Note: the PDK is modified. The flow below ran on IHP SG13G2 with a modified .lib file, in which the cells' delays, pin capacitances and power were randomly rescaled. The results are therefore not those of the original IHP SG13G2. The other PDK files (.lef, .gds, wire RC) are unchanged.

### config.mk
export PLATFORM = ihp-sg13g2
export DESIGN_NAME = prio_arbiter_flat
export DESIGN_NICKNAME = d
export VERILOG_FILES = /design/src/rtl/prio_arbiter_pkg.sv /design/src/rtl/prio_arbiter_if.sv /design/src/rtl/prio_arbiter_pick.sv /design/src/rtl/prio_arbiter.sv /design/src/flat_wrapper.sv
export SDC_FILE = /design/constraint.sdc
export NUM_CORES = 1
export LEC_CHECK = 0
export ABC_AREA = 1
export BUFFER_PORTS_ARGS = -buffer_cell sg13g2_buf_2
export CORE_AREA = 20 20 85 101
export CTS_CLUSTER_DIAMETER = 200
export DETAILED_ROUTE_END_ITERATION = 7
export DIE_AREA = 0 0 105 121
export LIB_FILES = /design/modified/sg13g2_stdcell_typ_1p20V_25C.lib
export PLACE_DENSITY = 0.72
export SLEW_MARGIN = 20
export SYNTH_ARGS = -nofsm -noshare
export SYNTH_HDL_FRONTEND = slang
export SYNTH_SLANG_ARGS = --single-unit
### constraint.sdc
create_clock -name clk -period 3.1 [get_ports clk]
set_input_delay 0.465 -clock clk [delete_from_list [all_inputs] [get_ports clk]]
set_output_delay 0.465 -clock clk [all_outputs]
set_load 0.005 [all_outputs]
### src/rtl/prio_arbiter_pkg.sv
// rtl/prio_arbiter_pkg.sv - shared state encoding and mode constants for prio_arbiter
package prio_arbiter_pkg;

  typedef enum logic {
    IDLE  = 1'b0,
    GRANT = 1'b1
  } state_t;

  localparam logic MODE_FIXED = 1'b0;
  localparam logic MODE_RR    = 1'b1;

endpackage

### src/rtl/prio_arbiter_if.sv
// rtl/prio_arbiter_if.sv - request/grant bundle between requesters and prio_arbiter
interface prio_arbiter_if #(
  parameter int N = 8
);
  localparam int IDXW = $clog2(N);

  logic [N-1:0]    req;
  logic            en;
  logic            mode;
  logic [N-1:0]    gnt_oh;
  logic [IDXW-1:0] gnt_idx;
  logic            gnt_vld;
  logic            timeout;

  // requester side drives requests and control, observes the grant
  modport master (
    output req, en, mode,
    input  gnt_oh, gnt_idx, gnt_vld, timeout
  );

  // arbiter side
  modport slave (
    input  req, en, mode,
    output gnt_oh, gnt_idx, gnt_vld, timeout
  );

endinterface

### src/rtl/prio_arbiter_pick.sv
// rtl/prio_arbiter_pick.sv - combinational downward-wrapping priority search (prio_pick)
module prio_pick #(
  parameter int N    = 8,
  parameter int IDXW = $clog2(N)
) (
  input  logic [N-1:0]    req,
  input  logic [IDXW-1:0] start,
  input  logic [N-1:0]    mask,
  output logic [IDXW-1:0] win_idx,
  output logic            win_vld
);

  logic [N-1:0] eff;
  int           j;

  assign eff = req & ~mask;

  // walk from start downward, wrapping 0 -> N-1; the first set bit wins
  always_comb begin
    win_idx = '0;
    win_vld = 1'b0;
    j       = 0;
    for (int k = 0; k < N; k++) begin
      j = int'(start) - k;
      if (j < 0) j = j + N;
      if (!win_vld && eff[IDXW'(j)]) begin
        win_idx = IDXW'(j);
        win_vld = 1'b1;
      end
    end
  end

endmodule

### src/rtl/prio_arbiter.sv
// rtl/prio_arbiter.sv - registered N-input fixed/round-robin arbiter; PRIO_ARBITER_TIMEOUT_EN adds forced release
module prio_arbiter
  import prio_arbiter_pkg::*;
#(
  parameter int N        = 8,
  parameter int HOLD_MAX = 16
) (
  input  logic          clk,
  input  logic          rst_n,
  prio_arbiter_if.slave bus
);

  localparam int IDXW = $clog2(N);

  state_t          state_q, state_d;
  logic [IDXW-1:0] idx_q, idx_d;
  logic [N-1:0]    oh_q, oh_d;
  logic [IDXW-1:0] rr_q, rr_d;
  logic [IDXW-1:0] ptr_rel;
  logic [IDXW-1:0] start;
  logic [N-1:0]    mask;
  logic [IDXW-1:0] win_idx;
  logic            win_vld;
  logic            hold;
  logic            force_rel;
  logic            arb;

  // current grantee is still asking for the resource
  assign hold    = (state_q == GRANT) && bus.req[idx_q];
  assign ptr_rel = (idx_q == '0) ? IDXW'(N - 1) : idx_q - IDXW'(1);
  assign arb     = !hold || force_rel;

  // a releasing grant searches from the freshly updated pointer
  assign start = (bus.mode == MODE_RR) ? ((state_q == GRANT) ? ptr_rel : rr_q)
                                       : IDXW'(N - 1);
  assign mask  = force_rel ? (N'(1) << idx_q) : '0;

  prio_pick #(.N(N), .IDXW(IDXW)) u_pick (
    .req     (bus.req),
    .start   (start),
    .mask    (mask),
    .win_idx (win_idx),
    .win_vld (win_vld)
  );

`ifdef PRIO_ARBITER_TIMEOUT_EN
  localparam int CW = $clog2(HOLD_MAX + 1);

  logic [CW-1:0] cnt_q, cnt_d;
  logic          to_q;

  assign force_rel   = hold && (cnt_q == CW'(HOLD_MAX - 1));
  assign bus.timeout = to_q;

  // hold counter restarts on each new grant and advances while granted
  always_comb begin
    cnt_d = cnt_q;
    if (arb && bus.en && win_vld) cnt_d = '0;
    else if (state_q == GRANT)    cnt_d = cnt_q + CW'(1);
  end
`else
  wire unused_hold_max = |HOLD_MAX;

  assign force_rel   = 1'b0;
  assign bus.timeout = 1'b0;
`endif

  // next grant: keep the holder, otherwise arbitrate (release or idle)
  always_comb begin
    state_d = state_q;
    idx_d   = idx_q;
    oh_d    = oh_q;
    rr_d    = rr_q;
    if ((state_q == GRANT) && arb) rr_d = ptr_rel;
    if (arb) begin
      if (bus.en && win_vld) begin
        state_d = GRANT;
        idx_d   = win_idx;
        oh_d    = N'(1) << win_idx;
      end else begin
        state_d = IDLE;
        idx_d   = '0;
        oh_d    = '0;
      end
    end
  end

  // state and registered grant outputs
  always_ff @(posedge clk) begin
    if (!rst_n) begin
      state_q <= IDLE;
      idx_q   <= '0;
      oh_q    <= '0;
      rr_q    <= IDXW'(N - 1);
`ifdef PRIO_ARBITER_TIMEOUT_EN
      cnt_q   <= '0;
      to_q    <= 1'b0;
`endif
    end else begin
      state_q <= state_d;
      idx_q   <= idx_d;
      oh_q    <= oh_d;
      rr_q    <= rr_d;
`ifdef PRIO_ARBITER_TIMEOUT_EN
      cnt_q   <= cnt_d;
      to_q    <= force_rel;
`endif
    end
  end

  assign bus.gnt_vld = (state_q == GRANT);
  assign bus.gnt_idx = idx_q;
  assign bus.gnt_oh  = oh_q;

endmodule

### src/flat_wrapper.sv
// flat-port wrapper written by rule: the top's interface ports become plain ports
module prio_arbiter_flat import prio_arbiter_pkg::*;
#(
  parameter int N        = 8,
  parameter int HOLD_MAX = 16
)
  (clk, rst_n, bus_req, bus_en, bus_mode, bus_gnt_oh, bus_gnt_idx, bus_gnt_vld, bus_timeout);
  prio_arbiter_if #(.N(N)) bus_i ();
  input  logic clk;
  input  logic rst_n;
  input wire logic [$bits(bus_i.req)-1:0] bus_req;
  input wire logic [$bits(bus_i.en)-1:0] bus_en;
  input wire logic [$bits(bus_i.mode)-1:0] bus_mode;
  output wire logic [$bits(bus_i.gnt_oh)-1:0] bus_gnt_oh;
  output wire logic [$bits(bus_i.gnt_idx)-1:0] bus_gnt_idx;
  output wire logic [$bits(bus_i.gnt_vld)-1:0] bus_gnt_vld;
  output wire logic [$bits(bus_i.timeout)-1:0] bus_timeout;
  assign bus_i.req = bus_req;
  assign bus_i.en = bus_en;
  assign bus_i.mode = bus_mode;
  assign bus_gnt_oh = bus_i.gnt_oh;
  assign bus_gnt_idx = bus_i.gnt_idx;
  assign bus_gnt_vld = bus_i.gnt_vld;
  assign bus_timeout = bus_i.timeout;
  prio_arbiter #(.N(N), .HOLD_MAX(HOLD_MAX)) u_core (.clk(clk), .rst_n(rst_n), .bus(bus_i));
endmodule
### ihp-sg13g2_excerpts/config.mk
# Some lines of ihp-sg13g2/config.mk
# The design's config.mk overrides what is set with ?=.
export DONT_USE_CELLS += \
sg13g2_lgcp_1 \
sg13g2_sighold \
sg13g2_slgcp_1 \
sg13g2_dfrbp_2
export IO_PLACER_V ?= Metal2
export IO_PLACER_H ?= Metal3
export CORE_MARGIN ?= 17.5
export PLACE_DENSITY ?= 0.65
export MIN_ROUTING_LAYER    ?= Metal2
export MAX_ROUTING_LAYER    ?= Metal5
### ihp-sg13g2_excerpts/tech.lef
# Some lines of ihp-sg13g2/lef/sg13g2_tech.lef
LAYER Metal2
  TYPE ROUTING ;
  DIRECTION VERTICAL ;
  PITCH 0.48 ;
  WIDTH 0.20 ;
END Metal2
LAYER Metal3
  TYPE ROUTING ;
  DIRECTION HORIZONTAL ;
  PITCH 0.42 ;
  WIDTH 0.20 ;
END Metal3
LAYER Metal4
  TYPE ROUTING ;
  DIRECTION VERTICAL ;
  PITCH 0.48 ;
  WIDTH 0.20 ;
END Metal4
LAYER Metal5
  TYPE ROUTING ;
  DIRECTION HORIZONTAL ;
  PITCH 0.42 ;
  WIDTH 0.20 ;
END Metal5
# Some lines of ihp-sg13g2/lef/sg13g2_stdcell.lef
SITE CoreSite
  CLASS CORE ;
  SIZE 0.48 BY 3.78 ;
END CoreSite
### ihp-sg13g2_excerpts/setRC.tcl
# Some lines of ihp-sg13g2/setRC.tcl
# Resistance in kohm and capacitance in pF, per um of wire. Final timing uses extracted values instead.
set_layer_rc -layer Metal2 -resistance 2.53519E-03 -capacitance 1.69121E-04
set_layer_rc -layer Metal3 -resistance 1.54329E-03 -capacitance 1.82832E-04
set_layer_rc -layer Metal4 -resistance 6.31424E-04 -capacitance 1.66454E-04
set_layer_rc -layer Metal5 -resistance 6.84051E-04 -capacitance 8.57431E-05
set_wire_rc -signal -resistance 2.07259E-03 -capacitance 1.73072E-04
set_wire_rc -clock -resistance 2.48603E-03 -capacitance 1.44812E-04
### ihp-sg13g2_excerpts/modified/cells.lib
/* modified .lib (not the original values) */
/* An excerpt, not the whole library; the values are the modified ones that the flow read. It holds,
   for a selection of cell families, the type with the most total area after synthesis of the first
   run. Some cells of the worst setup path after synthesis of the first run are included. Delay
   tables are given for some arcs of that path, cut to the rows and columns near its slews and
   loads. Further tables are examples, with their first few index points only. Other cells,
   attributes and tables are omitted. */
/* /design/modified/sg13g2_stdcell_typ_1p20V_25C.lib (modified) */
library (sg13g2_stdcell_typ_1p20V_25C) {
  delay_model : table_lookup;
  capacitive_load_unit (1,pf);
  leakage_power_unit : "1pW";
  time_unit : "1ns";
  voltage_unit : "1V";
  input_threshold_pct_fall : 50;
  input_threshold_pct_rise : 50;
  nom_voltage : 1.2;
  output_threshold_pct_fall : 50;
  output_threshold_pct_rise : 50;
  slew_lower_threshold_pct_fall : 20;
  slew_lower_threshold_pct_rise : 20;
  slew_upper_threshold_pct_fall : 80;
  slew_upper_threshold_pct_rise : 80;
  power_lut_template (POWER_7x7ds1) {
    variable_1 : input_transition_time;
    variable_2 : total_output_net_capacitance;
  }
  lu_table_template (TIMING_DELAY_7x7ds1) {
    variable_1 : input_net_transition;
    variable_2 : total_output_net_capacitance;
  }
  power_lut_template (passive_POWER_7x1ds1) {
    variable_1 : input_transition_time;
  }
  cell (sg13g2_a21oi_1) {
    area : 9.072;
    cell_leakage_power : 156.833;
    pin (Y) {
      direction : "output";
      function : "!((A1*A2)+B1)";
      timing () {
        related_pin : "A1";
        timing_sense : negative_unate;
        timing_type : combinational;
        cell_fall (TIMING_DELAY_7x7ds1) {
          index_1 ("0.0186, 0.0966, 0.174");
          index_2 ("0.001, 0.0234");
          values ( \
            "0.0367231, 0.124878", \
            "0.0638283, 0.163947", \
            "0.0807857, 0.198309" \
          );
        }
      }
      internal_power () {
        related_pin : "B1";
        rise_power (POWER_7x7ds1) {
          index_1 ("0.0186, 0.0966");
          index_2 ("0.001, 0.0234");
          values ( \
            "0.00119058, 0.00142813", \
            "0.00115902, 0.00129601" \
          );
        }
      }
    }
    pin (A1) {
      direction : "input";
      capacitance : 0.00247141;
    }
    pin (A2) {
      direction : "input";
      capacitance : 0.00250058;
    }
    pin (B1) {
      direction : "input";
      capacitance : 0.0023602;
    }
  }
  cell (sg13g2_and2_1) {
    area : 9.072;
    cell_leakage_power : 137.61;
    pin (X) {
      direction : "output";
      function : "(A*B)";
      timing () {
        related_pin : "A";
        timing_sense : positive_unate;
        timing_type : combinational;
        cell_rise (TIMING_DELAY_7x7ds1) {
          index_1 ("0.0186, 0.0966");
          index_2 ("0.001, 0.0234, 0.039");
          values ( \
            "0.0550269, 0.112118, 0.148392", \
            "0.0817444, 0.139643, 0.175854" \
          );
        }
      }
    }
    pin (A) {
      direction : "input";
      capacitance : 0.00292394;
    }
    pin (B) {
      direction : "input";
      capacitance : 0.00291654;
    }
  }
  cell (sg13g2_buf_16) {
    area : 45.36;
    cell_leakage_power : 1897.98;
    pin (X) {
      direction : "output";
      function : "A";
      timing () {
        related_pin : "A";
        timing_sense : positive_unate;
        timing_type : combinational;
        cell_rise (TIMING_DELAY_7x7ds1) {
          index_1 ("0.0186, 0.0966");
          index_2 ("0.001, 0.3744, 0.624");
          values ( \
            "0.0576487, 0.13384, 0.179223", \
            "0.0964183, 0.173839, 0.219126" \
          );
        }
      }
    }
    pin (A) {
      direction : "input";
      capacitance : 0.0161974;
    }
  }
  cell (sg13g2_dfrbpq_1) {
    area : 48.9888;
    cell_leakage_power : 735.143;
    pin (Q) {
      direction : "output";
      function : "IQ";
      timing () {
        related_pin : "CLK";
        timing_sense : non_unate;
        timing_type : rising_edge;
        cell_rise (TIMING_DELAY_7x7ds1) {
          index_1 ("0.0186, 0.0966");
          index_2 ("0.001, 0.0234");
          values ( \
            "0.128176, 0.181676", \
            "0.158984, 0.212956" \
          );
        }
      }
    }
    pin (CLK) {
      direction : "input";
      capacitance : 0.00216035;
      internal_power () {
        rise_power (passive_POWER_7x1ds1) {
          index_1 ("0.0186, 0.0966");
          values ( \
            "0.0102735, 0.00991427" \
          );
        }
      }
    }
    pin (D) {
      direction : "input";
      capacitance : 0.0011073;
    }
    pin (RESET_B) {
      direction : "input";
      capacitance : 0.00396759;
    }
    ff (IQ,IQN) {
      clear : "RESET_B'";
      clocked_on : "CLK";
      next_state : "D";
    }
  }
  cell (sg13g2_inv_1) {
    area : 5.4432;
    cell_leakage_power : 108.366;
    pin (Y) {
      direction : "output";
      function : "!(A)";
      timing () {
        related_pin : "A";
        timing_sense : negative_unate;
        timing_type : combinational;
        cell_fall (TIMING_DELAY_7x7ds1) {
          index_1 ("0.0186, 0.0966");
          index_2 ("0.001, 0.0234");
          values ( \
            "0.0202815, 0.0735912", \
            "0.0404779, 0.120207" \
          );
        }
      }
    }
    pin (A) {
      direction : "input";
      capacitance : 0.00249468;
    }
  }
  cell (sg13g2_inv_2) {
    area : 7.2576;
    pin (Y) {
      direction : "output";
      function : "!(A)";
      timing () {
        related_pin : "A";
        timing_sense : negative_unate;
        timing_type : combinational;
        cell_fall (TIMING_DELAY_7x7ds1) {
          index_1 ("0.0186, 0.0966, 0.174");
          index_2 ("0.001, 0.0468");
          values ( \
            "0.0176489, 0.0731002", \
            "0.0349025, 0.119594", \
            "0.0438214, 0.154214" \
          );
        }
      }
    }
    pin (A) {
      direction : "input";
      capacitance : 0.00493715;
    }
  }
  cell (sg13g2_nand2_1) {
    area : 7.2576;
    cell_leakage_power : 152.742;
    pin (Y) {
      direction : "output";
      function : "!(A*B)";
    }
    pin (A) {
      direction : "input";
      capacitance : 0.00245304;
    }
    pin (B) {
      direction : "input";
      capacitance : 0.0025314;
    }
  }
  cell (sg13g2_nand2_2) {
    area : 10.8864;
    pin (Y) {
      direction : "output";
      function : "!(A*B)";
      timing () {
        related_pin : "A";
        timing_sense : negative_unate;
        timing_type : combinational;
        cell_fall (TIMING_DELAY_7x7ds1) {
          index_1 ("0.0186, 0.0966");
          index_2 ("0.001, 0.0468, 0.078");
          values ( \
            "0.0371971, 0.172173, 0.26128", \
            "0.06521, 0.227646, 0.317836" \
          );
        }
      }
    }
    pin (A) {
      direction : "input";
      capacitance : 0.00475288;
    }
    pin (B) {
      direction : "input";
      capacitance : 0.00485616;
    }
  }
  cell (sg13g2_nor2_1) {
    area : 7.2576;
    cell_leakage_power : 145.945;
    pin (Y) {
      direction : "output";
      function : "!(A+B)";
      timing () {
        related_pin : "B";
        timing_sense : negative_unate;
        timing_type : combinational;
        cell_rise (TIMING_DELAY_7x7ds1) {
          index_1 ("0.0186, 0.0966");
          index_2 ("0.001, 0.0234");
          values ( \
            "0.0372159, 0.176278", \
            "0.0612342, 0.213347" \
          );
        }
      }
      internal_power () {
        related_pin : "B";
        rise_power (POWER_7x7ds1) {
          index_1 ("0.0186, 0.0966");
          index_2 ("0.001, 0.0234, 0.039");
          values ( \
            "0.00120234, 0.00142722, 0.00142857", \
            "0.00115744, 0.00129088, 0.00131" \
          );
        }
      }
    }
    pin (A) {
      direction : "input";
      capacitance : 0.00334475;
    }
    pin (B) {
      direction : "input";
      capacitance : 0.00321097;
    }
  }
  cell (sg13g2_nor2b_2) {
    area : 12.7008;
    pin (Y) {
      direction : "output";
      function : "!(A+!B_N)";
      timing () {
        related_pin : "A";
        timing_sense : negative_unate;
        timing_type : combinational;
        cell_fall (TIMING_DELAY_7x7ds1) {
          index_1 ("0.0966, 0.174, 0.3294");
          index_2 ("0.001, 0.0468");
          values ( \
            "0.0412603, 0.128533", \
            "0.0518924, 0.165013", \
            "0.0649635, 0.219711" \
          );
        }
      }
    }
    pin (A) {
      direction : "input";
      capacitance : 0.00623882;
    }
    pin (B_N) {
      direction : "input";
      capacitance : 0.00294852;
    }
  }
  cell (sg13g2_nor4_2) {
    area : 21.7728;
    pin (Y) {
      direction : "output";
      function : "!(A+B+C+D)";
      timing () {
        related_pin : "D";
        timing_sense : negative_unate;
        timing_type : combinational;
        cell_rise (TIMING_DELAY_7x7ds1) {
          index_1 ("0.174, 0.3294");
          index_2 ("0.001, 0.0468");
          values ( \
            "0.109631, 0.412478", \
            "0.135879, 0.47291" \
          );
        }
      }
    }
    pin (A) {
      direction : "input";
      capacitance : 0.00633477;
    }
    pin (B) {
      direction : "input";
      capacitance : 0.00628888;
    }
    pin (C) {
      direction : "input";
      capacitance : 0.00623927;
    }
    pin (D) {
      direction : "input";
      capacitance : 0.00608737;
    }
  }
  cell (sg13g2_o21ai_1) {
    area : 9.072;
    cell_leakage_power : 226.686;
    pin (Y) {
      direction : "output";
      function : "!((A1+A2)*B1)";
      timing () {
        related_pin : "A1";
        timing_sense : negative_unate;
        timing_type : combinational;
        cell_rise (TIMING_DELAY_7x7ds1) {
          index_1 ("0.0186, 0.0966, 0.174");
          index_2 ("0.001, 0.0234");
          values ( \
            "0.0755309, 0.252699", \
            "0.107744, 0.289316", \
            "0.128689, 0.320654" \
          );
        }
      }
    }
    pin (A1) {
      direction : "input";
      capacitance : 0.00300068;
    }
    pin (A2) {
      direction : "input";
      capacitance : 0.00297313;
    }
    pin (B1) {
      direction : "input";
      capacitance : 0.00285657;
    }
  }
  cell (sg13g2_tiehi) {
    area : 7.2576;
    cell_leakage_power : 91.7444;
    pin (L_HI) {
      direction : "output";
      function : "1";
    }
  }
  cell (sg13g2_xnor2_1) {
    area : 14.5152;
    cell_leakage_power : 218.139;
    pin (Y) {
      direction : "output";
      function : "!(A^B)";
      timing () {
        related_pin : "A";
        timing_sense : non_unate;
        timing_type : combinational;
        cell_rise (TIMING_DELAY_7x7ds1) {
          index_1 ("0.0186, 0.0966");
          index_2 ("0.001, 0.0234");
          values ( \
            "0.0614676, 0.210649", \
            "0.0925897, 0.246999" \
          );
        }
      }
    }
    pin (A) {
      direction : "input";
      capacitance : 0.00607153;
    }
    pin (B) {
      direction : "input";
      capacitance : 0.00549537;
    }
  }
}
The following results are with the modified .lib, not the original.
=== Word-level counts from Yosys, hierarchy flattened ===
Index checks and enable logic that the tools add are counted.

* Register bits after elaboration: 15
* Bits of input ports: 12
* Output and inout bits: 13
* Logic and storage cells: 113

* Add/subtract/negate cells: 16
* Order comparisons: 17
* Shift-type cells: 1
* Muxes and demuxes: 56
* Reduce and logical (&&, ||, !) cells: 19

{| class="wikitable"
|+ Operators with widths
! cell !! number
|-
| 2-to-1 mux 3 bit || 20
|-
| less-than comparator 3 x 5 -> 1 bit (second input constant) || 8
|-
| less-than comparator 4 x 1 -> 1 bit (second input constant) || 7
|-
| binary-select mux 1 bit (select 3 bit) || 9
|-
| 2-to-1 mux 1 bit || 26
|-
| adder 3 x 1 -> 3 bit (second input constant) || 8
|-
| subtractor 3 x 3 -> 4 bit (second input constant) || 4
|-
| logical AND 1 bit || 10
|-
| zero test 1 bit || 8
|-
| 2-to-1 mux 8 bit || 1
|-
| left shift 1 x 3 -> 8 bit (first input constant) || 1
|-
| subtractor 3 x 2 -> 4 bit (second input constant) || 2
|-
| less-than comparator 3 x 4 -> 1 bit (second input constant) || 1
|-
| subtractor 3 x 1 -> 4 bit (second input constant) || 1
|-
| zero test 3 bit || 1
|-
| less-than comparator 3 x 1 -> 1 bit (second input constant) || 1
|-
| subtractor 3 x 1 -> 3 bit (second input constant) || 1
|}

=== Logic depth before layout (Yosys ltp) ===
Gate-level depths: netlist of the first run.

* Depth after elaboration: 33
* Depth in mapped cells: 21
* Depth with buffers taken out: 20

=== Modules after synthesis ===
A second synthesis of the first run with hierarchy kept.

* Cell total of the unflattened synthesis: 274
* Area, all modules: 3,106.1 µm²

{| class="wikitable"
|+ By module, submodules not included
! module !! times used !! cells each !! area an instance (µm²) !! seq. area each (µm²)
|-
| prio_arbiter || 1 || 143 || 1,925.0 || 734.8
|-
| prio_pick || 1 || 131 || 1,181.1 || 0.0
|}

=== Worst setup path before layout of the first run ===
Ideal clock, no wire load.

* Path kind: input-to-reg
* Start point: in bus_mode
* End point: reg u_core.oh_q[7], in the netlist u_core.bus.gnt_oh[7]
* Setup time: 0.100 ns
* Data arrival time: 2.071 ns
* Data required time: 3.000 ns
* Path slack: 0.929 ns
* Stages: 17
* Buffers on the path: 0
* Path through: inv_1 -> a21oi_2 -> nand2_2 -> nor2b_2 -> nor2_2 -> nor2_1 -> a21oi_1 -> nor2b_2 -> nor2_2 -> nand3_1 -> nor4_2 -> a21oi_2 -> a21oi_2 -> inv_2 -> nor2_2 -> a21oi_1 -> nor2_1

* Word-level cells in the longest chain between the ends: 30
* Elaborated cells on any way between the ends: 89
* Those cells by class: 15 x add/sub; 8 x order compare; 1 x shift; 50 x mux; 15 x reduce/logical

{| class="wikitable"
|+ Ends and longest elaborated chain
! what !! line !! source
|-
| start: declaration || flat_wrapper.sv:13 || <nowiki>input wire logic [$bits(bus_i.mode)-1:0] bus_mode;</nowiki>
|-
| 2-to-1 mux 3 bit * || prio_arbiter.sv:34 || <nowiki>assign start = (bus.mode == MODE_RR) ? ((state_q == GRANT) ? ptr_rel : rr_q)</nowiki>
|-
| parallel branches: the longest is 28 deep, another holds subtractor 3 x 1 -> 4 bit || n/a ||
|-
| 2-to-1 mux 8 bit * || prio_arbiter.sv:76 || <nowiki>if (bus.en && win_vld) begin</nowiki>
|-
| end signal: assignment || prio_arbiter.sv:102 || <nowiki>oh_q <= oh_d;</nowiki>
|-
| end: declaration || prio_arbiter.sv:17 || <nowiki>logic [N-1:0] oh_q, oh_d;</nowiki>
|}

Mark *: on every way between the ends. The select of a mux whose other input is x is not followed.
A chain may end at the register's enable or synchronous reset.

=== Final worst setup path of the first run ===
* Start point: reg u_core.idx_q[0], in the netlist u_core.bus.gnt_idx[0]
* End point: reg u_core.oh_q[5], in the netlist u_core.bus.gnt_oh[5]

* Word-level cells in the longest chain between the ends: 33
* Elaborated cells on any way between the ends: 96
* Those cells by class: 16 x add/sub; 8 x order compare; 1 x shift; 54 x mux; 17 x reduce/logical

{| class="wikitable"
|+ Ends and longest elaborated chain
! what !! line !! source
|-
| start: declaration || prio_arbiter.sv:16 || <nowiki>logic [IDXW-1:0] idx_q, idx_d;</nowiki>
|-
| start signal: assignment || prio_arbiter.sv:101 || <nowiki>idx_q <= idx_d;</nowiki>
|-
| parallel branches: the longest is 33 deep, another holds subtractor 3 x 1 -> 4 bit || n/a ||
|}

Parallel ways; which one is timed is not known. The select of a mux whose other input is x is not followed.

=== Cells and area after synthesis of the first run, for the excerpt's cell types ===
{| class="wikitable"
|+ Instances and area
! library cell !! number !! area of all instances (µm²)
|-
| dfrbpq_1 || 15 || 734.8
|-
| a21oi_1 || 48 || 435.5
|-
| nor2_1 || 32 || 232.2
|-
| inv_1 || 37 || 201.4
|-
| nand2_1 || 20 || 145.2
|-
| and2_1 || 12 || 108.9
|-
| o21ai_1 || 9 || 81.6
|-
| xnor2_1 || 4 || 58.1
|-
| buf_16 || 1 || 45.4
|-
| nand2_2 || 3 || 32.7
|-
| nor2b_2 || 2 || 25.4
|-
| inv_2 || 3 || 21.8
|-
| nor4_2 || 1 || 21.8
|-
| tiehi || 1 || 7.3
|-
| other types (18) || 47 || 546.0
|-
| all cells || 235 || 2,697.9
|}

=== Slew, load and delay along the worst setup path after synthesis of the first run ===
Ideal clock, no wire load.

* Path kind: input-to-reg
* Input arrival: 0.4650 ns

{| class="wikitable"
|+ Arcs
! library cell !! arc !! edge in and out !! input slew (ns) !! fanout !! load capacitance (pF) !! cell delay (ns) !! output arrival (ns)
|-
| inv_1 || A->Y || rise->fall || 0.0000 || 3 || 0.0091 || 0.0325 || 0.4975
|-
| a21oi_2 || B1->Y || fall->rise || 0.0310 || 5 || 0.0151 || 0.0809 || 0.5784
|-
| nand2_2 || A->Y || rise->fall || 0.0830 || 6 || 0.0210 || 0.1293 || 0.7077
|-
| nor2b_2 || B_N->Y || fall->fall || 0.1100 || 4 || 0.0184 || 0.1409 || 0.8486
|-
| nor2_2 || A->Y || fall->rise || 0.0513 || 7 || 0.0218 || 0.1199 || 0.9685
|-
| nor2_1 || B->Y || rise->fall || 0.1143 || 1 || 0.0023 || 0.0531 || 1.0216
|-
| a21oi_1 || B1->Y || fall->rise || 0.0346 || 2 || 0.0097 || 0.0952 || 1.1168
|-
| nor2b_2 || A->Y || rise->fall || 0.1006 || 2 || 0.0089 || 0.0570 || 1.1738
|-
| nor2_2 || A->Y || fall->rise || 0.0383 || 4 || 0.0115 || 0.0814 || 1.2552
|-
| nand3_1 || B->Y || rise->fall || 0.0741 || 3 || 0.0150 || 0.2143 || 1.4695
|-
| nor4_2 || D->Y || fall->rise || 0.2022 || 3 || 0.0096 || 0.1726 || 1.6420
|-
| a21oi_2 || A1->Y || rise->fall || 0.1703 || 2 || 0.0108 || 0.1004 || 1.7424
|-
| a21oi_2 || A1->Y || fall->rise || 0.0701 || 5 || 0.0198 || 0.1087 || 1.8511
|-
| inv_2 || A->Y || rise->fall || 0.1006 || 3 || 0.0122 || 0.0565 || 1.9076
|-
| nor2_2 || A->Y || fall->rise || 0.0394 || 2 || 0.0049 || 0.0604 || 1.9680
|-
| a21oi_1 || A1->Y || rise->fall || 0.0482 || 1 || 0.0031 || 0.0558 || 2.0239
|-
| nor2_1 || B->Y || fall->rise || 0.0476 || 1 || 0.0011 || 0.0468 || 2.0707
|}

* Data arrival time: 2.0707 ns
* Data required time: 3.0000 ns
* Path slack: 0.9294 ns

The following results are with the modified .lib, not the original.
==> results of run 1 <==
[cell type report]
type	count	area share, %
inverter	42	8.33
sequential	15	24.3
multi-input combinational	170	52.8
clock buffer	6	2.64
timing repair buffer	28	8.09
tie	16	3.83
[where the power goes]
part           internal [W]  total (W)  switching [W]
registers          0.000275   0.000292      0.0000171
clock network     0.0000549  0.0000934      0.0000384
logic             0.0000807   0.000302       0.000221
total              0.000410   0.000687       0.000277
[cells by family (layout without fill, tap and decap cells)]
group	count (synthesis)	count (layout)	synth area share (%)
other	2	16	0.538
and+or+nand+nor	95	95	30.9
buffers and inverters	48	76	12.9
xor gates and xnor gates	5	5	2.69
AOI/OAI and AO/OA	70	70	25.8
DFF	15	15	27.2
[layout by cell type, fill, tap and decap left out, types with 8 or more instances in the layout]
master     n
a21oi_1   48
nand2_1   20
a21oi_2    9
buf_2     23
tiehi     15
nor2_1    32
o21ai_1    9
nor2_2     8
inv_1     37
dfrbpq_1  15
and2_1    12
[sequential cells by signal, indices dropped and copies added, names as in the netlist]
signal              flops
u_core.bus.gnt_oh       8
u_core.bus.gnt_idx      3
u_core.rr_q             3
u_core.bus.gnt_vld      1
[per-stage QoR]
stage,utilization [%],worst slack (ns)
floorplan,-,0.929
global placement,60.2,0.507
detailed placement,60.2,0.520
CTS,61.8,0.656
global route,61.8,0.368
finish,61.8,0.630
[worst register-to-register path, stage by stage, from the launching register on]
cell      delay (ns)
dfrbpq_1        0.20
buf_1           0.15
inv_8           0.03
nand2_2         0.10
and2_1          0.14
buf_1           0.14
nor2_1          0.12
inv_1           0.05
a21oi_1         0.06
a21oi_1         0.05
nand2_1         0.08
nand2_1         0.14
a21oi_2         0.13
nand3_1         0.26
nor4_2          0.20
a21oi_2         0.12
a21oi_2         0.13
inv_2           0.07
nor2_1          0.07
a21oi_1         0.07
nor2b_1         0.06
[routing by layer]
layer   vias up  global-route usage (%)  routed length, um
Metal1      833                       -                  -
Metal2      622                    16.9               3020
Metal5        -                       0                  0
Metal3       18                    7.81               1840
Metal4        0                       0                 91
[worst min-delay path by stage]
stage / from / end / slack [ns] / cells after the start
2_1_floorplan: u_core.rr_q[2] / u_core.rr_q[2] / 0.24 / 2
6_report: u_core.rr_q[2] / u_core.rr_q[2] / 0.27 / 2
3_5_place_dp: u_core.bus.gnt_oh[0] / u_core.bus.gnt_oh[0] / 0.27 / 2
4_1_cts: u_core.bus.gnt_oh[0] / u_core.bus.gnt_oh[0] / 0.28 / 2
3_3_place_gp: u_core.bus.gnt_oh[0] / u_core.bus.gnt_oh[0] / 0.26 / 2
5_1_grt: u_core.bus.gnt_oh[0] / u_core.bus.gnt_oh[0] / 0.29 / 2
==> reports/results.md, run 1 <==
| Parameter | This run |
|---|---|
| Number of library cell types mapped by synthesis | 32 |
| Cell with the largest stage delay on the worst path | nand3_1 |
| R2r setup slk | 0.63 ns |
| TritonCTS sink count | 15 |
| Final sum of negative setup slack | 0 ns |
| Fin crit period | 2.47 ns |
| Top delay family on crit path | simple AND/OR/NAND/NOR gates |
| Power per cell area | 227 mW/mm^2 |
| Die extent in x | 105 um |
| Critical register-to-register path startpoint | u_core.bus.gnt_idx[0] |
| Total of cells resized after clock tree synthesis | 0 |
| Sequential element share of the synthesized area | 27.2% |
| Number of max-slew violations in the final report | 0 |
| Unrepaired setup endpoints after global routing | false |
| Top cells by area, synth | dfrbpq_1, a21oi_1, nor2_1 |
| Number of buffers and inverters on the critical path | 5 |
| Peak supply drop | 3410 uV |
| Tap Count | 0 |
| Wire length of the first global-routing pass | 8190 um |
| Clock tree from TritonCTS | built |
| Average wire per standard cell | 17.9 um |
| Count of buffers added by post-CTS timing repair for setup | 0 |
| PortBufs | 23 |
| Start-to-end type of the worst setup path | flip-flop to flip-flop |
| Yosys warning total | 1 |
| Number of filler cells placed in the layout | 297 |
| Pre-Repair DR Iteration Count | 4 |
| Num CTS Buffers | 5 |
| Syn_area_per_cell | 11.5 um^2 |
| End of the worst register-to-register path | u_core.bus.gnt_oh[5] |
| Floorplan row count | 20 |
| FMAX | 405 MHz |
| Source-to-sink clock delay at the later pin of the worst-skew pair | 0.18 ns |
| Via count of the first global-routing pass | 1475 |
| Starting density of the core | 55.1% |
| CTS H-tree depth | 2 |
| Violation count after the first detailed-route iteration | 52 |
| Routed vias | 1473 |
| Non-Filler Instances | 277 |
| Post-synth top area share | 27.2% |
| Post-Place Cell Area | 0.00295 mm^2 |
| Antenna viol nets, final | 0 |
| Worst Path Max Fanout | 8 |
| Number of antenna violations at the first check in global routing | 0 |
| Final-report hold violation count | 0 |
| Leakage power of the design | 195 nW |
| Detailed Route WL | 4950 um |
| Pin count of the biggest net entering global routing | 9 |
| Final count of negative-setup-slack endpoints | 0 |
| Total routing usage reported by global routing | 5.86% |
| Pins over their fanout limit | 0 |
| Launch point of the critical path | u_core.bus.gnt_idx[0] |
| Post-route cell area | 0.00303 mm^2 |
| Worst min-delay path class | flip-flop to flip-flop |
| Mapped Cells | 235 |
| Worst Reg-to-Reg Cells | 20 |
| Antenna cell count | 0 |
| CP arrival | 2.55 ns |
| Number of cells in the design after placement | 271 |
| Post-Route Hold Slack | 0.270 ns |
| Combined area of the multi-input logic cells | 0.00160 mm^2 |
| Worst clock skew | 0.00255 ns |
| Cts hold-fix bufs | 0 |
| Clock tree buffer depth | 2 |
| Placeable Area | 0.00490 mm^2 |
| Worst Setup End Kind | flip-flop |
| Library cell with the highest instance count after synthesis | a21oi_1 |
| Die area | 0.0127 mm^2 |
| Commonest cells post-synth | a21oi_1, inv_1, nor2_1 |
| Final period util | 79.7% |
| CP Capture Point | u_core.bus.gnt_oh[5] |
| Fraction of final layout cells with drive strength greater than 1 | 20.9% |
| Final net count | 290 |
| Transition time at the pin with the least slew margin | 0.271 ns |
| Cell chain of the critical path | buf_1 > inv_8 > nand2_2 > and2_1 > buf_1 > nor2_1 > inv_1 > a21oi_1 > a21oi_1 > nand2_1 > nand2_1 > a21oi_2 > nand3_1 > nor4_2 > a21oi_2 > a21oi_2 > inv_2 > nor2_1 > a21oi_1 > nor2b_1 |
| MaxCap Viol Count | 0 |
| DR vias/cell | 5.32 |
| Placer's final routability congestion estimate | 0.484 |
| Number of synthesized register bits | 15 |
| Cell accounting for the most synthesized area | dfrbpq_1 |
| Synthesis-to-finish area growth | 12.2% |
| Result of the run | finished clean |
| Top FF cell, synth | dfrbpq_1 |
| Pwr Total | 0.000687 W |
| Half-perimeter wire length after placement | 4220 um |
| Count of unresolved DRC violations after routing | 0 |
| Storage cell area | 735 um^2 |
| Clock-pin slew of the registers on the worst-case setup and hold paths | 0.03 ns |
| Clk root buf | buf_4 |
| Total I/O pin count | 25 |
| Cell Area, Synth | 0.00270 mm^2 |
| Stages on the worst setup path | 20 |
| DIE HEIGHT | 121 um |
| Required time reported for the critical path endpoint | 3.18 ns |
| Worst-case headroom to the max-slew limit | 89.2% |
| Overflow left after global routing | 0 |
| Max incr delay on CP | 0.26 ns |
| Critical Path Source Type | flip-flop |
Note: power is estimated with default switching activity, not from simulation.
==> run 2, diff against run 1 <==
Settings changed: CORE_AREA 20 20 85 101 to 20 20 87 103, DIE_AREA 0 0 105 121 to 0 0 107 123, PLACE_DENSITY 0.72 to 0.71.
Clock period 3.1 ns to 2.2 ns, I/O delays scaled along.
The following results are with the modified .lib, not the original.
==> run 2 against run 1 <==
Net effect:
- sequential cell count unchanged
- total power up 58%
- final area up 14%
- non-clock buffer count up 42
- sequential power up 40%
- register-to-register slack worse by 0.53 ns
- clock skew down 0.00075 ns
- critical path type unchanged
==> reports/results.md, run 2 (synthesis results as in run 1) <==
| Parameter | This run | Change |
|---|---|---|
| Fin crit period | 2.10 ns | -0.373 ns |
| Worst Setup End Kind | flip-flop |  |
| Pin count of the biggest net entering global routing | 9 | unchanged |
| Worst-case hold path end point | u_core.rr_q[2] |  |
| Placer's final routability congestion estimate | 0.491 | +1.6% |
| Pins over their fanout limit | 0 | unchanged |
| Leakage power of the design | 197 nW | +1.4% |
| Critical Path Source Type | flip-flop |  |
| Minimum setup slack after placement | -0.0935 ns | -0.613 ns |
| Final sum of negative setup slack | 0 ns | unchanged |
| Clock tree buffer depth | 2 | unchanged |
| Critical register-to-register path startpoint | u_core.bus.gnt_idx[0] |  |
| Fin worst setup slack | 0.102 ns | -0.527 ns |
| Die area | 0.0132 mm^2 | +3.6% |
| Final count of negative-setup-slack endpoints | 0 | unchanged |
| Clk root buf | buf_4 |  |
| Source-to-sink clock delay at the later pin of the worst-skew pair | 0.18 ns | about the same |
| Count of unresolved DRC violations after routing | 0 | unchanged |
| FMAX | 477 MHz | +18% |
| Worst Hold Depth | 2 | unchanged |
| Start-to-end type of the worst setup path | flip-flop to flip-flop |  |
| Unrepaired setup endpoints after global routing | true |  |
| Number of buffers and inverters on the critical path | 3 | -2 |
| Via count of the first global-routing pass | 1543 | +4.6% |
| CTS H-tree depth | 2 | unchanged |
| R2r setup slk | 0.10 ns | -0.53 ns |
| Num CTS Buffers | 5 | unchanged |
| Max incr delay on CP | 0.23 ns | -0.03 ns |
| MaxCap Viol Count | 0 | unchanged |
| Peak supply drop | 5740 uV | +68% |
| Detailed Route WL | 5460 um | +10% |
| DIE HEIGHT | 123 um | +1.7% |
| Clock-pin slew of the registers on the worst-case setup and hold paths | 0.03 ns | about the same |
| Antenna cell count | 0 | unchanged |
| Worst clock skew | 0.00180 ns | -0.000748 ns |
| DR vias/cell | 5.26 | -1.1% |
| PortBufs | 23 | unchanged |
| TritonCTS sink count | 15 | unchanged |
| Synthesis-to-finish area growth | 28.4% |  |
| Overflow left after global routing | 0 | unchanged |
| Average wire per standard cell | 17.1 um | -4.2% |
| Wire length of the first global-routing pass | 8540 um | +4.3% |
| Commonest non-fill, non-tap cells in the layout | buf_1, a21oi_1, inv_1, nor2_1, buf_2 |  |
| Total I/O pin count | 25 | unchanged |
| Worst Reg-to-Reg Cells | 17 | -15% |
| Half-perimeter wire length after placement | 4270 um | +1.3% |
| Violation count after the first detailed-route iteration | 90 | +73% |
| Final net count | 332 | +14% |
| Cell chain of the critical path | inv_8 > nand2_2 > nand2_2 > nor2b_2 > nor2_2 > buf_1 > a21oi_2 > nor2_2 > nor2_2 > nand3_1 > nor3_2 > nand3_1 > nand2_2 > nor2_2 > buf_1 > a21oi_1 > nor2_1 |  |
| Result of the run | finished clean |  |
| Required time reported for the critical path endpoint | 2.28 ns | -0.90 ns |
| Final-report hold violation count | 0 | unchanged |
| Pre-Repair DR Iteration Count | 4 | unchanged |
| Cts hold-fix bufs | 0 | unchanged |
| Transition time at the pin with the least slew margin | 0.227 ns | -0.0438 ns |
| Worst min-delay path class | flip-flop to flip-flop |  |
| Fraction of final layout cells with drive strength greater than 1 | 27.6% | +6.6 points |
| Floorplan row count | 21 | +5.0% |
| Total routing usage reported by global routing | 5.64% | -0.21 points |
| Starting density of the core | 50.9% | -4.1 points |
| Final period util | 95.3% | +16 points |
| Tap Count | 0 | unchanged |
| Placeable Area | 0.00530 mm^2 | +8.1% |
| Clock tree from TritonCTS | built |  |
| Number of max-slew violations in the final report | 0 | unchanged |
| Die extent in x | 107 um | +1.9% |
| Hold Crit Start | u_core.rr_q[2] |  |
| Worst Path Max Fanout | 6 | -2 |
| Worst-case headroom to the max-slew limit | 90.9% | +1.7 points |
| Power per cell area | 313 mW/mm^2 | +38% |
| Number of antenna violations at the first check in global routing | 0 | unchanged |
| Top delay family on crit path | simple AND/OR/NAND/NOR gates |  |
| Antenna viol nets, final | 0 | unchanged |
| Routed vias | 1677 | +14% |
| Number of flip-flops in the largest register | 8 | unchanged |
| End of the worst register-to-register path | u_core.bus.gnt_oh[2] |  |
| CP arrival | 2.18 ns | -0.37 ns |
| Cell with the largest stage delay on the worst path | nand3_1 |  |
| Most frequent standard cell in the layout excluding fill and tap cells | buf_1 |  |
| Most used cell, CP | nor2_2 |  |
| Final standard cell utilization of the core | 65.4% | +3.6 points |
[run 2: cell type report]
class / instances / area [um^2]
fillers: 308 / 1830
multi-input cells: 170 / 1690
tie cells: 16 / 116
clock buffers: 6 / 79.8
inverters: 42 / 259
flip-flops and latches: 15 / 740
repair buffers: 70 / 575
[run 2: how the worst max path moves through the flow]
stage	start	end	slack [ns]	cells past startpoint
finish	u_core.bus.gnt_idx[0]	u_core.bus.gnt_oh[2]	0.10	17
global route	u_core.bus.gnt_idx[0]	u_core.bus.gnt_oh[0]	-0.06	18
CTS	u_core.bus.gnt_idx[0]	u_core.bus.gnt_oh[0]	0.02	16
detailed placement	bus_mode	u_core.bus.gnt_oh[0]	-0.09	22
global placement	bus_mode	u_core.bus.gnt_oh[0]	-0.05	22
floorplan	bus_mode	u_core.bus.gnt_oh[7]	0.16	17
[run 2: stage by stage]
step,hold slack [ns],power (W),area [um^2],cells
4_1_cts,0.272,0.00101,3200,297
3_5_place_dp,0.261,0.000877,3110,290
6_report,0.268,0.00108,3470,319
5_1_grt,0.285,0.00117,3470,319
2_1_floorplan,0.242,0.000737,2800,249
3_3_place_gp,0.259,0.000872,3110,290
[run 2: repair_timing]
action                     4_1_cts  5_1_grt
gates resized for setup          0       29
setup endpoints to repair        1       11
pin swaps                        1       23
setup buffers                    1       22
[run 2: worst min-delay path, delay by kind of cell, from the launching register on]
| kind | cells | cell delay (ns) |
|---|---|---|
| compound gates | 1 | 0.06 |
| flops | 1 | 0.14 |
| buf+inv | 1 | 0.03 |
[run 2: report_power, final]
| group | internal (W) | switching (W) |
|---|---|---|
| Clock | 0.0000774 | 0.0000539 |
| Combinational | 0.000178 | 0.000364 |
| Sequential | 0.000389 | 0.0000209 |
[run 2: metal layers]
metal / wire length (um) / GRT usage (%) / vias to the layer above
Metal5: 0 / 0 / -
Metal4: 141 / 0 / 0
Metal3: 1910 / 7.22 / 30
Metal2: 3410 / 16.3 / 719
Metal1: - / - / 928
==> run 3, diff against run 2 <==
Settings changed: CORE_AREA 20 20 87 103 to 20 20 116 138, DIE_AREA 0 0 107 123 to 0 0 136 158, PLACE_DENSITY 0.71 to 0.38.
The following results are with the modified .lib, not the original.
==> run 3 against run 2 <==
Net effect:
- total power rose by 7.7%
- utilization is 31 points lower
- cell count up 9.1%
- clock power is 3% higher
- critical path depth up 3
- global-route usage decreased by 1.5 points
- via count is 0.12% higher
- wire length rose by 16%
- critical path type is now input pin to flip-flop
- critical endpoint is now u_core.bus.gnt_oh[4]
- largest cell class unchanged
- largest power group unchanged
==> reports/results.md, run 3 (synthesis results as in run 1) <==
| Parameter | This run | Change |
|---|---|---|
| CTS H-tree depth | 2 | unchanged |
| Total I/O pin count | 25 | unchanged |
| Final count of negative-setup-slack endpoints | 0 | unchanged |
| Top metal layer carrying routed signals | Metal4 |  |
| Total routing usage reported by global routing | 4.18% | -1.5 points |
| Total Metal3 wirelength after detailed routing | 2390 um | +25% |
| Cell with the largest stage delay on the worst path | nor4_2 |  |
| Worst min-delay path class | flip-flop to flip-flop |  |
| Most used cell, CP | a21oi_2 |  |
| Top delay family on crit path | simple AND/OR/NAND/NOR gates |  |
| Placeable Area | 0.0108 mm^2 | +100% |
| Clock tree from TritonCTS | built |  |
| Routed vias | 1679 | +0.12% |
| PortBufs | 23 | unchanged |
| Antenna cell count | 0 | unchanged |
| Clock tree buffer depth | 2 | unchanged |
| Average wire per standard cell | 18.2 um | +6.1% |
| Die extent in x | 136 um | +27% |
| Start-to-end type of the worst setup path | input pin to flip-flop |  |
| Number of filler cells placed in the layout | 786 | +160% |
| Tap Count | 0 | unchanged |
| Critical Path Source Type | input pin |  |
| Transition time at the pin with the least slew margin | 0.230 ns | +0.00254 ns |
| Number of flip-flops in the largest register | 8 | unchanged |
| Peak supply drop | 2470 uV | -57% |
| Synthesis-to-finish area growth | 39.0% |  |
| CP arrival | 2.15 ns | -0.03 ns |
| Wire length of the first global-routing pass | 9940 um | +16% |
| DIE HEIGHT | 158 um | +28% |
| MaxCap Viol Count | 0 | unchanged |
| FMAX | 483 MHz | +1.3% |
| Fraction of final layout cells with drive strength greater than 1 | 28.2% | +0.57 points |
| Pins over their fanout limit | 0 | unchanged |
| Overflow left after global routing | 0 | unchanged |
| Detailed Route WL | 6330 um | +16% |
| Cts hold-fix bufs | 0 | unchanged |
| Number of antenna violations at the first check in global routing | 0 | unchanged |
| Leakage power of the design | 702 nW | +260% |
| Pre-Repair DR Iteration Count | 4 | unchanged |
| Result of the run | finished clean |  |
| Worst Path Max Fanout | 5 | -1 |
| Worst Setup End Kind | flip-flop |  |
| Max incr delay on CP | 0.19 ns | -0.04 ns |
| Number of max-slew violations in the final report | 0 | unchanged |
| Half-perimeter wire length after placement | 5320 um | +25% |
| Count of unresolved DRC violations after routing | 0 | unchanged |
| Required time reported for the critical path endpoint | 2.28 ns | about the same |
| Number of buffers and inverters on the critical path | 6 | +3 |
| Commonest non-fill, non-tap cells in the layout | buf_1, inv_1, a21oi_1, buf_2, nor2_1 |  |
| DR vias/cell | 4.82 | -8.2% |
| Via count of the first global-routing pass | 1714 | +11% |
| Num CTS Buffers | 5 | unchanged |
| Clk root buf | buf_4 |  |
| Clock-pin slew of the registers on the worst-case setup and hold paths | 0.03 ns | about the same |
| Floorplan row count | 30 | +43% |
| Most frequent standard cell in the layout excluding fill and tap cells | buf_1 |  |
| Source-to-sink clock delay at the later pin of the worst-skew pair | 0.19 ns | about the same |
| Final period util | 94.1% | -1.3 points |
| Worst clock skew | 0.00223 ns | +0.000433 ns |
| Worst-case headroom to the max-slew limit | 90.8% | -0.10 points |
| Cell chain of the critical path | buf_2 > inv_1 > a21oi_1 > inv_1 > a21oi_2 > nor2b_2 > nor2_2 > buf_1 > nor2_1 > a21oi_2 > nor2_2 > nor2_2 > nand3_1 > buf_4 > nor4_2 > buf_1 > a21oi_2 > a21oi_2 > a21oi_1 > nor2b_1 |  |
| Die area | 0.0215 mm^2 | +63% |
| Pin count of the biggest net entering global routing | 9 | unchanged |
| TritonCTS sink count | 15 | unchanged |
| Metal4 routed WL | 49 um | -65% |
| Power per cell area | 311 mW/mm^2 | -0.52% |
| Antenna viol nets, final | 0 | unchanged |
| Final net count | 361 | +8.7% |
| Final sum of negative setup slack | 0 ns | unchanged |
| Placer's final routability congestion estimate | 0.478 | -2.6% |
| Pwr Total | 0.00117 W | +7.7% |
| Violation count after the first detailed-route iteration | 45 | -50% |
| Fin crit period | 2.07 ns | -0.0279 ns |
| Starting density of the core | 24.9% | -26 points |
| Final-report hold violation count | 0 | unchanged |
| Routed length on Metal2 | 3890 um | +14% |
| Unrepaired setup endpoints after global routing | true |  |
[run 3: cell count changes in the layout (fill, tap and decap cells not counted), sizes merged]
cell,delta
buf,+29
[run 3: cell type report]
type / instances / area [um^2] / share of cell area, %
Sequential cell: 15 / 740 / 19.7
Inverter: 42 / 259 / 6.92
Tie cell: 16 / 116 / 3.10
Timing Repair Buffer: 99 / 842 / 22.4
Multi-Input combinational cell: 170 / 1710 / 45.7
Clock buffer: 6 / 79.8 / 2.13
[run 3: power breakdown]
part | internal (W) | switching [W]
Combinational | 0.000230 | 0.000390
Sequential | 0.000389 | 0.0000222
Clock | 0.0000774 | 0.0000571
[run 3: timing repair]
item | 4_1_cts | 5_1_grt
pin swaps | 0 | 20
setup buffers | 1 | 11
resized for setup | 0 | 36
setup endpoints to repair | 1 | 12
endpoints found under the hold margin | 0 | 0
[run 3: path summary, 6_finish.rpt]
path                                            start                    to  slack (ns)  cells after the start
worst max-delay path                         bus_mode  u_core.bus.gnt_oh[4]        0.13                     20
worst min-delay path                   u_core.rr_q[2]        u_core.rr_q[2]        0.27                      2
worst max register to register  u_core.bus.gnt_idx[0]  u_core.bus.gnt_oh[4]        0.15                     15
worst min register to register         u_core.rr_q[2]        u_core.rr_q[2]        0.27                      2
[run 3: metrics by stage]
step                      instances  hold WS [ns]  util [%]  setup WS (ns)  instance area, um^2
final                           348         0.265      34.6          0.130                 3750
after global routing            348         0.283      34.6        -0.0673                 3750
after CTS                       338         0.272      32.4         0.0156                 3510
after detailed placement        331         0.260      31.6         -0.138                 3430
after global placement          331         0.269      31.6         -0.178                 3430
after floorplan                 249         0.242         -          0.164                 2800
[run 3: worst register-to-register path: stages (launching register included)]
cell	delay, ns
dfrbpq_2	0.20
xnor2_1	0.13
a21oi_2	0.12
nor2b_2	0.13
xor2_1	0.22
buf_2	0.14
nor2_2	0.04
nor2_2	0.07
nand3_1	0.11
buf_4	0.11
nor4_2	0.19
buf_1	0.13
a21oi_2	0.07
a21oi_2	0.14
a21oi_1	0.10
nor2b_1	0.07
[run 3: per-layer routing]
layer	vias up	global-route usage (%)
Metal1	975	-
Metal2	696	11.6
Metal3	8	5.82
Metal4	0	0
Metal5	-	0
